===== src/rtl/cordic_sincos.sv =====
// Iterative CORDIC rotation-mode engine producing cos(theta) and sin(theta)
// in signed fixed point, with start/done/clk_en handshake and a busy flag.
module cordic_sincos #(
   parameter int WIDTH = 23,
   parameter int FRAC  = 21,
   parameter int ITERS = 16,
   parameter int GUARD = 3
) (
   input  logic             clk,
   input  logic             reset,
   input  logic             clk_en,
   input  logic             start,
   input  logic [WIDTH-1:0] fixedPoint_theta,
   output logic [WIDTH-1:0] fixedPoint_cos,
   output logic [WIDTH-1:0] fixedPoint_sin,
   output logic             busy,
   output logic             done
);

   localparam int IW        = WIDTH + GUARD + 1;
   localparam int SCALE     = FRAC + GUARD;
   localparam int IDXW      = (ITERS > 1) ? $clog2(ITERS) : 1;
   localparam int ITERS_MAX = (FRAC + 1 < 24) ? FRAC + 1 : 24;

   generate
      if (ITERS < 4 || ITERS > ITERS_MAX) begin : g_bad_iters
         $error("cordic_sincos: ITERS out of legal range");
      end
   endgenerate

   function automatic real scale_f();
      real s;
      s = 1.0;
      for (int unsigned k = 0; k < SCALE; k++) s = s * 2.0;
      return s;
   endfunction

   // atan(2^-i) by power series; converges fast for i >= 1, i = 0 is pi/4
   function automatic real atan_pow2(input int unsigned i);
      real x, term, acc;
      if (i == 0) return 0.78539816339744830962;
      x = 1.0;
      for (int unsigned k = 0; k < i; k++) x = x / 2.0;
      acc  = 0.0;
      term = x;
      for (int unsigned n = 0; n < 40; n++) begin
         if (n % 2 == 0) acc = acc + term / real'(2 * n + 1);
         else            acc = acc - term / real'(2 * n + 1);
         term = term * x * x;
      end
      return acc;
   endfunction

   // Gain = prod 1/sqrt(1 + 4^-i) over the iterations actually performed
   function automatic real cordic_gain();
      real k2, p, g;
      k2 = 1.0;
      p  = 1.0;
      for (int unsigned i = 0; i < ITERS; i++) begin
         k2 = k2 / (1.0 + p);
         p  = p / 4.0;
      end
      g = 1.0;
      for (int unsigned n = 0; n < 40; n++) g = 0.5 * (g + k2 / g);
      return g;
   endfunction

   function automatic logic [ITERS*IW-1:0] build_atan();
      logic [ITERS*IW-1:0] t;
      t = '0;
      for (int unsigned i = 0; i < ITERS; i++)
         t[i*IW +: IW] = IW'(longint'(atan_pow2(i) * scale_f()));
      return t;
   endfunction

   localparam logic [ITERS*IW-1:0] ATAN_TBL = build_atan();
   localparam logic signed [IW-1:0] K_INIT  = IW'(longint'(cordic_gain() * scale_f()));

   function automatic logic [WIDTH-1:0] trunc_sat(input logic signed [IW-1:0] v);
      logic signed [WIDTH:0] t;
      t = v[IW-1:GUARD];
      if (t[WIDTH] != t[WIDTH-1])
         return t[WIDTH] ? {1'b1, {(WIDTH-1){1'b0}}} : {1'b0, {(WIDTH-1){1'b1}}};
      return t[WIDTH-1:0];
   endfunction

   typedef enum logic [1:0] {
      ST_IDLE,
      ST_ROTATE,
      ST_DONE
   } state_t;

   state_t                 state_q, state_d;
   logic signed [IW-1:0]   x_q, y_q, z_q;
   logic signed [IW-1:0]   x_d, y_d, z_d;
   logic [IDXW-1:0]        i_q, i_d;
   logic [WIDTH-1:0]       cos_d, sin_d;
   logic                   busy_d, done_d;
   logic signed [IW-1:0]   x_sh, y_sh, atan_i, theta_ext;
   logic signed [IW-1:0]   atan_rom [ITERS];

   for (genvar g = 0; g < ITERS; g++) begin : g_rom
      assign atan_rom[g] = ATAN_TBL[g*IW +: IW];
   end

   assign theta_ext = IW'($signed(fixedPoint_theta));
   assign x_sh      = x_q >>> i_q;
   assign y_sh      = y_q >>> i_q;
   assign atan_i    = atan_rom[i_q];

   always_comb begin
      state_d = state_q;
      x_d     = x_q;
      y_d     = y_q;
      z_d     = z_q;
      i_d     = i_q;
      cos_d   = fixedPoint_cos;
      sin_d   = fixedPoint_sin;
      busy_d  = busy;
      done_d  = 1'b0;
      case (state_q)
         ST_IDLE: begin
            if (start) begin
               x_d     = K_INIT;
               y_d     = '0;
               z_d     = theta_ext <<< GUARD;
               i_d     = '0;
               busy_d  = 1'b1;
               state_d = ST_ROTATE;
            end
         end
         ST_ROTATE: begin
            if (!z_q[IW-1]) begin
               x_d = x_q - y_sh;
               y_d = y_q + x_sh;
               z_d = z_q - atan_i;
            end else begin
               x_d = x_q + y_sh;
               y_d = y_q - x_sh;
               z_d = z_q + atan_i;
            end
            i_d = i_q + IDXW'(1);
            // busy drops with the final rotation, so it spans exactly ITERS cycles
            if (i_q == IDXW'(ITERS - 1)) begin
               busy_d  = 1'b0;
               state_d = ST_DONE;
            end
         end
         ST_DONE: begin
            cos_d   = trunc_sat(x_q);
            sin_d   = trunc_sat(y_q);
            done_d  = 1'b1;
            busy_d  = 1'b0;
            state_d = ST_IDLE;
         end
         default: state_d = ST_IDLE;
      endcase
   end

   always_ff @(posedge clk) begin
      if (reset) begin
         state_q        <= ST_IDLE;
         x_q            <= '0;
         y_q            <= '0;
         z_q            <= '0;
         i_q            <= '0;
         fixedPoint_cos <= '0;
         fixedPoint_sin <= '0;
         busy           <= 1'b0;
         done           <= 1'b0;
      end else if (clk_en) begin
         state_q        <= state_d;
         x_q            <= x_d;
         y_q            <= y_d;
         z_q            <= z_d;
         i_q            <= i_d;
         fixedPoint_cos <= cos_d;
         fixedPoint_sin <= sin_d;
         busy           <= busy_d;
         done           <= done_d;
      end
   end

endmodule


===== config.mk =====
export PLATFORM = asap7
export DESIGN_NAME = cordic_sincos
export DESIGN_NICKNAME = d
export VERILOG_FILES = /design/src/rtl/cordic_sincos.sv
export SDC_FILE = /design/constraint.sdc
export NUM_CORES = 1
export LEC_CHECK = 0
export BUFFER_PORTS_ARGS = -buffer_cell BUFx4_ASAP7_75t_R
export CORE_UTILIZATION = 55
export CORNER = TC
export CTS_BUF_LIST = BUFx16f_ASAP7_75t_R
export CTS_CLUSTER_SIZE = 28
export DETAILED_ROUTE_END_ITERATION = 12
export MAX_ROUTING_LAYER = M5
export PLACE_DENSITY = 0.85
export SETUP_SLACK_MARGIN = 10.0
export SYNTH_ARGS = -nofsm -noshare
export SYNTH_HDL_FRONTEND = slang
export SYNTH_SLANG_ARGS = --single-unit

===== constraint.sdc =====
# times in ps, capacitances in fF
create_clock -name clk -period 770 [get_ports clk]
set_input_delay 38.5 -clock clk [delete_from_list [all_inputs] [get_ports clk]]
set_output_delay 38.5 -clock clk [all_outputs]
set_load 2 [all_outputs]

## Word-level counts from Yosys, hierarchy flattened

Memories as Yosys holds them, arrays and structs flattened.
Index checks and enable logic that the tools add are counted.

- Bits in read-only memories: 432
- Word-level logic and storage cells: 65
- Memories: 1
- RAM bits: 0
- Bits of input ports: 27
- Output and inout bits: 48
- Bits in latches: 0
- Register bits after elaboration: 135

Memories:

| name | depth | width | read ports | clocked after memory_dff | write ports | line | RTL |
|---|---|---|---|---|---|---|---|
| (no name shown) | 16 | 27 | 1 | 0 | 0 | 109 | `assign atan_i = atan_rom[i_q];` |

- Add/sub/neg operators: 7
- Shifts and indexed selects: 2
- Mux-type cells: 30
- Equality and inequality tests: 7
- Divide/modulo/power cells: 0
- Multiply operators: 0
- Bitwise logic cells: 1
- Reductions and logical operators: 7
- $lt $le $gt $ge: 1

Operator list:

| cell | count |
|---|---|
| two-way mux 27 bit | 8 |
| one-hot mux 27 bit (2 select lines) | 3 |
| two-way mux 23 bit | 6 |
| adder 27 bit | 3 |
| subtractor 27 bit | 3 |
| >>> shifter 27 x 4 -> 27 bit | 2 |
| one-hot mux 4 bit (2 select lines) | 1 |
| two-way mux 1 bit | 7 |
| AND reduction 3 bit | 2 |
| greater-or-equal comparator 5 bit, second input constant | 1 |
| inverter 4 -> 5 bit | 1 |
| adder 4 x 1 -> 4 bit, second input constant | 1 |
| equality test 4 bit, second input constant | 1 |
| two-way mux 2 bit | 2 |
| two-way mux 4 bit | 1 |
| != test 2 bit, second input constant | 2 |
| one-hot mux 2 bit (2 select lines) | 1 |
| AND reduction 4 bit | 1 |
| one-hot mux 1 bit (3 select lines) | 1 |
| nonzero test 3 bit | 1 |
| equality test 2 x 1 -> 1 bit, second input constant | 1 |
| equality test 2 bit, second input constant | 1 |
| zero test 2 bit | 1 |
| != test 1 bit | 2 |
| other kinds (2) | 2 |

## Logic depth before layout (Yosys ltp)

Gate-level depths: netlist of run 1.

- Depth in word-level cells: 7
- Depth in mapped cells: 23

## Least setup slack after synthesis of run 1

No wires, ideal clock.

- Path kind: register to register
- Start: register i_q[2]
- End: register x_q[22]
- Library setup time: 20.5 ps
- Data arrival time: 716.8 ps
- Path slack: 32.7 ps
- Cell stages (with the launch flop): 23
- Period minus slack after synthesis: 737.3 ps
- Cell sequence: DFFHQNx1 -> BUFx3 -> INVx1 -> BUFx2 -> BUFx2 -> BUFx2 -> OAI21x1 -> AND2x2 -> XNOR2x2 -> FAx1 -> INVx1 -> OA211x2 -> AOI21x1 -> AO31x2 -> AND5x1 -> OR4x1 -> AO31x2 -> AO31x2 -> AO221x1 -> AO21x1 -> XNOR2x2 -> OA21x2 -> OAI22x1

- Longest elaborated chain between the ends: 4
- Elaborated cells on any way between the ends: 5
- Classes of those cells: add/sub: 2; shift: 1; mux: 2

RTL lines:

| element | line | RTL |
|---|---|---|
| from (decl) | 96 | `logic [IDXW-1:0] i_q, i_d;` |
| from (signal assigned) | 176 | `i_q <= i_d;` |
| >>> shifter 27 x 4 -> 27 bit * | 108 | `assign y_sh = y_q >>> i_q;` |
| subtractor 27 bit or adder 27 bit (tied branches) | 134, 138 |  |
| two-way mux 27 bit * | 133 | `if (!z_q[IW-1]) begin` |
| one-hot mux 27 bit (2 select lines) * | 121 | `case (state_q)` |
| to (signal assigned) | 163 | `x_q <= '0;` |
| to (signal assigned) | 173 | `x_q <= x_d;` |
| to (decl) | 94 | `logic signed [IW-1:0] x_q, y_q, z_q;` |

Every way passes the cells marked *; elsewhere a longest branch is shown, timed or not.
A chain may end at the register's enable or synchronous reset.

## Worst setup path in the final report of run 1

- Start: register i_q[1]
- End: register x_q[22]

The elaborated chain is that of the path after synthesis.

==> results of run 1 <==
## cell usage in the layout (no fill, tap or decap), types with 30 or more instances in the layout
master	instances
OAI21x1	70
AOI21x1	41
XNOR2x2	145
AND3x1	95
OA21x2	259
INVx1	171
AND2x2	110
BUFx3	111
OR3x1	122
BUFx4	74
OA211x2	146
AO21x1	139
AO32x1	30
AND4x1	30
AO221x1	41
OR2x2	80
OR4x1	50
MAJx2	89
NOR2x1	102
NAND2x1	153
DFFHQNx1	130
## worst max-delay path by stage
stage	cells after the start	startpoint	end	slack, ps
2_1_floorplan	22	i_q[2]	x_q[22]	33
3_3_place_gp	17	i_q[3]	y_q[25]	9
3_5_place_dp	17	i_q[3]	y_q[22]	-1
4_1_cts	18	i_q[1]	x_q[25]	18
5_1_grt	18	i_q[1]	x_q[25]	8
6_report	21	i_q[1]	x_q[22]	11
## logic make-up (layout without fill, tap and decap cells)
| kind of cell | count (synthesis) | count (layout) | share of synthesized area |
|---|---|---|---|
| adders and majority gates | 92 | 92 | 0.0433 |
| xor gates and xnor gates | 181 | 181 | 0.103 |
| AOI/OAI and AO/OA | 861 | 861 | 0.363 |
| buffers and inverters | 369 | 407 | 0.0799 |
| DFF | 135 | 135 | 0.139 |
| and+or+nand+nor | 822 | 823 | 0.272 |
## worst max-delay path: stages, from the launching register on
cell      delay (ps)
DFFHQNx3          69
BUFx12f           29
NAND2x1           23
OA211x2           41
AO21x1            32
AO32x1            37
NOR2x1            16
XNOR2x2           43
FAx1              31
INVx1             28
OA211x2           39
AOI21x1           20
AO31x2            28
AND5x1            50
OR4x1             26
AO31x2            30
AO31x2            31
AO221x1           39
AO21x1            26
XNOR2x2           38
OA21x2            26
OAI22x1           12
## layout make-up
| type | instances | area (um2) | area share |
|---|---|---|---|
| clock inverter | 12 | 1.63 | 0.00542 |
| multi-input combinational | 1957 | 222 | 0.736 |
| sequential | 135 | 39.5 | 0.131 |
| tap | 166 | 4.84 | 0.0161 |
| clock buffer | 20 | 6.42 | 0.0213 |
| inverter | 177 | 7.83 | 0.0260 |
| timing repair buffer | 198 | 19.3 | 0.0640 |
## routing by layer
layer  routed length, um  vias to the layer above  global-route usage
M1                     -                     8999                   -
M6                     0                        0                   -
M5                   240                        0              0.0344
M3                  3980                     2552               0.318
M2                  2520                    13601               0.339
M7                     0                        -                   -
M4                  1420                      277              0.0566
## where the power goes
group | total, mW | internal, mW | switching, mW
clock network | 0.303 | 0.186 | 0.117
logic | 0.906 | 0.443 | 0.463
registers | 0.252 | 0.231 | 0.0210
total | 1.46 | 0.860 | 0.601
## stage by stage
step                cell area [um2]  cells  hold WS [ps]  setup TNS, ps  utilization
floorplan                       284   2460          50.9              0            -
global placement                292   2621          59.8              0        0.574
detailed placement              292   2621          62.1          -1.11        0.574
CTS                             300   2656          8.55              0        0.591
global route                    301   2665          16.5              0        0.593
finish                          301   2665          17.8              0        0.593
## repair_timing
action / CTS / global route
hold buffers: 0 / 0
cloned: 0 / 1
gates resized for setup: 2 / 7
pin swaps: 0 / 5
hold endpoints to repair: 0 / 0
setup buffers: 3 / 8
setup endpoints to repair: 6 / 12
## sequential cells by signal (all words and copies together), names as in the netlist
signal	cells
fixedPoint_sin	23
y_q	27
done	1
state_q	2
z_q	27
i_q	4
fixedPoint_cos	23
busy	1
x_q	27
## Yosys cell counts (80+ instances only)
library cell / instances / area, um2
AO21x1: 139 / 12.2
DFFHQNx1: 135 / 39.4
OR2x2: 80 / 7.00
OR3x1: 122 / 10.7
INVx1: 174 / 7.61
OA21x2: 259 / 26.4
BUFx2: 167 / 12.2
NAND2x1: 153 / 13.4
OA211x2: 146 / 17.0
MAJx2: 89 / 11.7
NOR2x1: 102 / 8.92
AND3x1: 95 / 8.31
XNOR2x2: 145 / 23.3
AND2x2: 110 / 9.62
==> out/results.tsv, run 1 <==
metric	value	unit
grt_max_degree	60	
worstSetupEndpointType	register	
path_class	register to register	
vias	25429	
cts-root-buf	BUFx16f	
port_buffers	74	
ys_types	49	
irDropWorstVdd	2.07	mV
first_pass_iters	5	
cts_tree	built	
grt_pass1_vias	21783	
grt_pass1_wl	12.0	mm
hold_depth	4	
num-fill-cells	2407	
die_y	24.7	um
syn_avg_cell_area	0.115	um2
grt_usage	0.201	
arrival	808	ps
ys_warn_count	1	
timing.rr.end	x_q[22]	
floorplan.initialDensity	0.558	
fin_worst_skew	11.5	ps
io_pins	75	
ys.flop_type	DFFHQNx1	
synth_fp_nets	2490	
dp_hpwl	6.06	mm
drc_errors	0	
worst_slew_pin_slew	300	ps
dpl_worst_slack	-1.11	ps
drt_wl_total	8.16	mm
layout_setup_ws	10.6	ps
synth.ff_latch_count	135	
period_minus_slack	759	ps
via_per_inst	9.54	
syn-instance-count	2460	
reg2reg_from	i_q[1]	
syn-cell-area	284	um2
power.leakage	317	nW
hp-start	fixedPoint_theta[17]	
syn2layout_area_growth	6.21	%
htree_levels	4	
r2r_slack	11	ps
hold_viol	0	
die_w	24.7	um
drt_iter0_drc	829	
clk_latency	70	ps
path_clk_slew	14	ps
antenna_left	0	
total_power	1.46	mW
crit_path_start_kind	register	
async_flop_share	0	
slew_violations	0	
post-route-period-util	0.986	
slew_headroom	0.0621	
worst_hold_path_type	input pin to register	
min_delay_worst_endpoint	z_q[20]	
numCtsBuffers	17	
nNetsFinal	2516	
clock_sinks	135	
finalSetupViolCount	0	
seq_area_frac_synth	0.139	
cap_violations	0	
dieArea	611	um2
drive_gt1_frac	0.467	
cp_data_required_time	818	ps
path_max_fanout	59	
antenna_cells	0	
coreArea	508	um2
r2r_cells	21	
power-per-cell-area	4850	nW/um2
std_cell_rows	83	
status	finished, final reports clean	
routabilityCongestion	0.827	
clk_path_buf_depth	2	
routedWlPerCell	3.06	um
max_freq	1320	MHz
rsz0062_at_grt	true	
grt-ovfl-total	0	
No activity file was read; power rests on OpenSTA's default activity.
==> run 2, diff against run 1 <==
--- a/config.mk
+++ b/config.mk
@@ -5,14 +5,16 @@
 export SDC_FILE = /design/constraint.sdc
 export NUM_CORES = 1
 export LEC_CHECK = 0
-export BUFFER_PORTS_ARGS = -buffer_cell BUFx4_ASAP7_75t_R
+export ABC_AREA = 1
+export CAP_MARGIN = 20
 export CORE_UTILIZATION = 55
 export CORNER = TC
 export CTS_BUF_LIST = BUFx16f_ASAP7_75t_R
 export CTS_CLUSTER_SIZE = 28
 export DETAILED_ROUTE_END_ITERATION = 12
+export DONT_BUFFER_PORTS = 1
 export MAX_ROUTING_LAYER = M5
-export PLACE_DENSITY = 0.85
+export PLACE_DENSITY = 0.84
 export SETUP_SLACK_MARGIN = 10.0
 export SYNTH_ARGS = -nofsm -noshare
 export SYNTH_HDL_FRONTEND = slang
==> run 2 against run 1 <==
Clock skew down 3.1 ps. Final area up 18%. Setup slack better by 16 ps. Cell count up 30%. Combinational power up 5.3%. Register-to-register slack better by 16 ps. Count of clock-buffer cells in the layout down 2. Core utilization down 3.2 points. Die area up 22%. Critical endpoint is now y_q[20].
==> out/results.tsv, run 2 <==
metric	value	unit	change
final_cell_mix	AOI21x1, OAI21x1, NAND2x1		was OA21x2, INVx1, NAND2x1
max_freq	1350	MHz	was 1320 MHz
synth_fp_nets	3371		was 2490
numCtsBuffers	17		unchanged
worstSetupEndpointType	register		unchanged
timing.rr.end	y_q[20]		was x_q[22]
die_y	27.3	um	was 24.7 um
grt_usage	0.173		was 0.201
clk_latency	68	ps	was 70 ps
status	finished, final reports clean		unchanged
syn_avg_cell_area	0.106	um2	was 0.115 um2
ys.flop_type	DFFHQNx1		unchanged
clk_path_buf_depth	2		unchanged
clock_sinks	135		unchanged
synth_common_cells	AOI21x1, OAI21x1, NAND2x1		was OA21x2, INVx1, BUFx2
post_dp_cell_area	346	um2	was 292 um2
hp-start	fixedPoint_theta[11]		was fixedPoint_theta[17]
vias	27584		was 25429
dpl_worst_slack	62.3	ps	was -1.11 ps
ys_warn_count	1		unchanged
grt_pass1_vias	24594		was 21783
reg2reg_from	i_q[2]		was i_q[1]
total_power	1.50	mW	was 1.46 mW
layoutNonFillerInstCount	3471		was 2665
r2r_slack	27	ps	was 11 ps
worst_slew_pin_slew	252	ps	was 300 ps
io_pins	75		unchanged
slew_headroom	0.213		was 0.0621
dieArea	747	um2	was 611 um2
fin_worst_skew	8.41	ps	was 11.5 ps
grt-ovfl-total	0		unchanged
final_common_cell	AOI21x1		was OA21x2
cts-root-buf	BUFx16f		unchanged
finalSetupViolCount	0		unchanged
cp_data_required_time	811	ps	was 818 ps
yosysMostFrequentCell	AOI21x1		was OA21x2
layout_setup_ws	26.7	ps	was 10.6 ps
post-route-period-util	0.965		was 0.986
slew_violations	0		unchanged
path_max_fanout	61		was 59
port_buffers	0		was 74
synth.area.top_cells	AOI21x1, OAI21x1, DFFHQNx1		was DFFHQNx1, OA21x2, XNOR2x2
path_clk_slew	14	ps	about the same
yosys.area.top_type_share	0.179		was 0.139
dp_hpwl	6.48	mm	was 6.06 mm
arrival	785	ps	was 808 ps
htree_levels	4		unchanged
grt_pass1_wl	12.7	mm	was 12.0 mm
antenna_left	0		unchanged
period_minus_slack	743	ps	was 759 ps
power.leakage	330	nW	was 317 nW
dp.cells	3425		was 2621
r2r_cells	20		was 21
syn2layout_area_growth	0.897	%	was 6.21%
die_w	27.3	um	was 24.7 um
cap_violations	0		unchanged
nNetsFinal	3255		was 2516
std_cell_rows	93		was 83
drive_gt1_frac	0.142		was 0.467
routedWlPerCell	2.36	um	was 3.06 um
min_delay_worst_endpoint	z_q[14]		was z_q[20]
routabilityCongestion	0.722		was 0.827
drt_wl_total	8.20	mm	was 8.16 mm
cts_tree	built		unchanged
reg_top3	x_q x27, y_q x27, z_q x27		unchanged
via_per_inst	7.95		was 9.54
first_pass_iters	4		was 5
rsz0062_at_grt	false		was true
hold_viol	0		unchanged
yosys.area.top_type	AOI21x1		was DFFHQNx1
syn-instance-count	3341		was 2460
coreArea	635	um2	was 508 um2
hold_depth	4		unchanged
worst_hold_path_type	input pin to register		unchanged
drc_errors	0		unchanged
num-fill-cells	3192		was 2407
crit_path_start_kind	register		unchanged
ys_types	42		was 49
fin_area	356	um2	was 301 um2
irDropWorstVdd	2.78	mV	was 2.07 mV
synth.ff_latch_count	135		unchanged
seq_area_frac_synth	0.112		was 0.139
power-per-cell-area	4220	nW/um2	was 4850 nW/um2
syn-cell-area	353	um2	was 284 um2
path_class	register to register		unchanged
drt_iter0_drc	547		was 829
async_flop_share	0		unchanged
floorplan.initialDensity	0.556		was 0.558
grt_max_degree	74		was 60
tns	0	ps	unchanged
antenna_cells	0		unchanged
run 2: cell count changes after synthesis, sizes merged, moves of 169 or more:
cell / previous run / this run
AOI21: 41 / 542
INV: 177 / 426
NAND2: 153 / 491
NOR2: 102 / 472
OA21: 259 / 90
OAI21: 70 / 454
run 2: metal layers:
layer	vias up	global-route usage	part of all wire	wire length (um)
M1	10672	-	-	-
M2	14949	0.305	0.35	2880
M3	1810	0.282	0.51	4160
M4	153	0.0319	0.12	969
M5	0	0.0236	0.023	186
M6	0	-	0	0
M7	-	-	0	0
run 2: what timing repair did:
| item | in CTS | in global routing |
|---|---|---|
| setup buffers | 0 | 0 |
| hold buffers | 14 | 0 |
| hold endpoints to repair | 74 | 0 |
run 2: metrics by stage:
stage	util	hold WS (ps)
2_1_floorplan	-	57.0
3_3_place_gp	0.546	42.6
3_5_place_dp	0.546	42.3
4_1_cts	0.561	3.46
5_1_grt	0.561	8.65
6_report	0.561	11.2
run 2: how the worst max path moves through the flow:
stage | start | end | slack [ps]
3_3_place_gp | i_q[0] | x_q[18] | 69
3_5_place_dp | i_q[0] | x_q[18] | 62
5_1_grt | i_q[0] | x_q[18] | 11
4_1_cts | i_q[0] | x_q[18] | 53
2_1_floorplan | i_q[0] | z_q[18] | 206
6_report | i_q[2] | y_q[20] | 27
run 2: critical path: stages (launching register included):
cell and delay [ps]:
DFFHQNx3 90, INVx4 46, BUFx24 42, OAI21x1 40
AOI21x1 26, NOR2x2 32, NAND2x1 35, NOR2x1 18
AOI21x1 42, NOR2x2 43, AOI21x1 22, OAI21x1 28
NAND2x2 38, INVx2 15, NAND2x2 24, NOR2x2 19
AND2x4 23, NAND2x2 13, AND3x1 28, OAI21x1 13
AOI21x1 19
run 2: report_power, final:
part / internal, mW / switching (mW) / leakage (nW)
logic: 0.315 / 0.640 / 289
registers: 0.229 / 0.0251 / 30.4
clock network: 0.172 / 0.122 / 11.2
total: 0.716 / 0.787 / 330
run 2: final cells by class:
type | instances | area [um2] | share of cell area
tap | 233 | 6.79 | 0.0191
clock inverter | 14 | 2.77 | 0.00778
sequential | 135 | 39.5 | 0.111
inverter | 426 | 19.0 | 0.0534
timing repair buffer | 58 | 6.37 | 0.0179
clock buffer | 18 | 5.77 | 0.0162
multi-input combinational | 2587 | 276 | 0.775
run 2: logic make-up (layout without fill, tap and decap cells):
group | Yosys count | after routing | synth area share
buffers and inverters | 619 | 516 | 0.107
XOR/XNOR | 60 | 60 | 0.0273
flip-flops | 135 | 135 | 0.112
AO/OA/AOI/OAI | 1295 | 1295 | 0.412
adder cells (fa/ha/maj) | 8 | 8 | 0.00360
AND/OR/NAND/NOR | 1224 | 1224 | 0.339
==> run 3, diff against run 2 <==
--- a/config.mk
+++ b/config.mk
@@ -14,7 +14,7 @@
 export DETAILED_ROUTE_END_ITERATION = 12
 export DONT_BUFFER_PORTS = 1
 export MAX_ROUTING_LAYER = M5
-export PLACE_DENSITY = 0.84
+export PLACE_DENSITY = 0.87
 export SETUP_SLACK_MARGIN = 10.0
 export SYNTH_ARGS = -nofsm -noshare
 export SYNTH_HDL_FRONTEND = slang
==> constraint.sdc (replaced) <==
# times in ps, capacitances in fF
create_clock -name clk -period 630 [get_ports clk]
set_input_delay 31.5 -clock clk [delete_from_list [all_inputs] [get_ports clk]]
set_output_delay 31.5 -clock clk [all_outputs]
set_load 2 [all_outputs]
==> run 3 against run 2 <==
The run now ends with negative hold slack, negative setup slack unresolved. Global-route usage rose by 3.6 points. Core utilization grew 11 points. Routed wire length is 47% higher. Worst hold slack worse by 16 ps.
==> out/results.tsv, run 3 (same netlist as run 2, synthesis figures left out) <==
metric	value	unit	change
status	finished with violations		was finished, final reports clean
violations	negative hold slack, negative setup slack		
final_util	0.672		was 0.561
dieArea	747	um2	unchanged
drive_gt1_frac	0.320		was 0.142
arrival	740	ps	was 785 ps
slew_headroom	0.259		was 0.213
reg_top3	x_q x27, y_q x27, z_q x27		unchanged
final_cell_mix	AOI21x1, BUFx3, OAI21x1		was AOI21x1, OAI21x1, NAND2x1
irDropWorstVdd	3.69	mV	was 2.78 mV
crit_path_start_kind	register		unchanged
critical-path-slowest-cell	DFFHQNx3		unchanged
grt_max_degree	81		was 74
rsz0062_at_grt	true		was false
antenna_left	0		unchanged
worstSetupEndpointType	register		unchanged
path_clk_slew	16	ps	was 14 ps
vias	34725		was 27584
die_y	27.3	um	unchanged
floorplan.initialDensity	0.556		unchanged
power-per-cell-area	5440	nW/um2	was 4220 nW/um2
antenna_cells	0		unchanged
cts_tree	built		unchanged
dp_hpwl	7.33	mm	was 6.48 mm
finalSetupViolCount	40		was 0
path_class	register to register		unchanged
numCtsBuffers	17		unchanged
drc_errors	0		unchanged
first_pass_iters	4		unchanged
routabilityCongestion	0.735		was 0.722
drt_wl_total	12.0	mm	was 8.20 mm
nNetsFinal	3928		was 3255
m3WireLength	6.39	mm	was 4.16 mm
hp-start	fixedPoint_theta[11]		unchanged
reg2reg_from	i_q[0]		was i_q[2]
power.leakage	467	nW	was 330 nW
drt_iter0_drc	704		was 547
clock_sinks	135		unchanged
whs	-4.63	ps	was 11.2 ps
max_freq	1450	MHz	was 1350 MHz
cpPeakStageDelay	81	ps	was 90 ps
die_w	27.3	um	unchanged
port_buffers	0		unchanged
via_per_inst	8.38		was 7.95
post-route-period-util	1.10		was 0.965
post_dp_cell_area	388	um2	was 346 um2
total_power	2.32	mW	was 1.50 mW
slew_violations	0		unchanged
syn2layout_area_growth	20.9	%	was 0.897%
hold_viol	3		was 0
std_cell_rows	93		unchanged
cp-startpoint	i_q[0]		was i_q[2]
wl_m4	1.64	mm	was 969 um
cp_data_required_time	679	ps	was 811 ps
htree_levels	4		unchanged
fin_area	426	um2	was 356 um2
clk_path_buf_depth	2		unchanged
wl_m2	3.22	mm	was 2.88 mm
routedWlPerCell	2.90	um	was 2.36 um
worst_slew_pin_slew	237	ps	was 252 ps
dpl_worst_slack	-10.6	ps	was 62.3 ps
grt_pass1_wl	15.3	mm	was 12.7 mm
coreArea	635	um2	unchanged
worst_hold_path_type	input pin to register		unchanged
period_minus_slack	691	ps	was 743 ps
fin_worst_skew	22.0	ps	was 8.41 ps
grt_pass1_vias	29160		was 24594
grt_usage	0.209		was 0.173
io_pins	75		unchanged
final_common_cell	AOI21x1		unchanged
layout_setup_ws	-60.9	ps	was 26.7 ps
cap_violations	0		unchanged
clk_latency	79	ps	was 68 ps
cts-root-buf	BUFx16f		unchanged
grt-ovfl-total	0		unchanged
path_max_fanout	17		was 61
==> run 3: final cells by class <==
class	count	area [um2]
fillers	2134	208
well taps	233	6.79
repair inverters	2	0.190
multi-input cells	2587	281
flip-flops and latches	135	39.5
clock inverters	12	1.25
inverters	426	19.5
repair buffers	729	71.3
clock buffers	20	6.42
==> run 3: repair_timing <==
item / in CTS / in global routing
setup endpoints to repair: 28 / 38
pin swaps: 94 / 169
hold endpoints to repair: 89 / 3
gates cloned: 2 / 11
setup buffers: 29 / 104
hold buffers: 88 / 2
==> run 3: power breakdown <==
part	internal, mW	switching [mW]	leakage (nW)
clock	0.226	0.144	11.4
combinational	0.677	0.964	426
sequential	0.280	0.0278	30.4
==> run 3: metrics by stage <==
step | instances | setup TNS (ps) | hold WS, ps
after global routing | 4144 | -1722 | -1.12
after CTS | 4028 | 0 | -14.2
final | 4144 | -1555 | -4.63
after floorplan | 3341 | 0 | 50.0
after detailed placement | 3877 | -74.7 | 35.7
after global placement | 3877 | -8.39 | 36.7
==> run 3: critical path: cells and delay by family (launching register included) <==
family / cells / cell delay [ps]
and+or+nand+nor: 12 / 275
AOI/OAI and AO/OA: 8 / 146
buffers and inverters: 6 / 136
DFF: 1 / 81
==> run 3: path summary, 6_finish.rpt <==
kind	to	slack (ps)	depth (start not counted)
worst max-delay path	x_q[26]	-61	26
worst min-delay path	z_q[14]	-5	4
worst max register to register	x_q[26]	-61	26
worst min register to register	z_q[1]	71	2
==> run 3: per-layer routing <==
layer	part of all wire	global-route usage
M7	0	-
M5	0.064	0.0417
M4	0.14	0.0290
M6	0	-
M2	0.27	0.341
M3	0.53	0.361
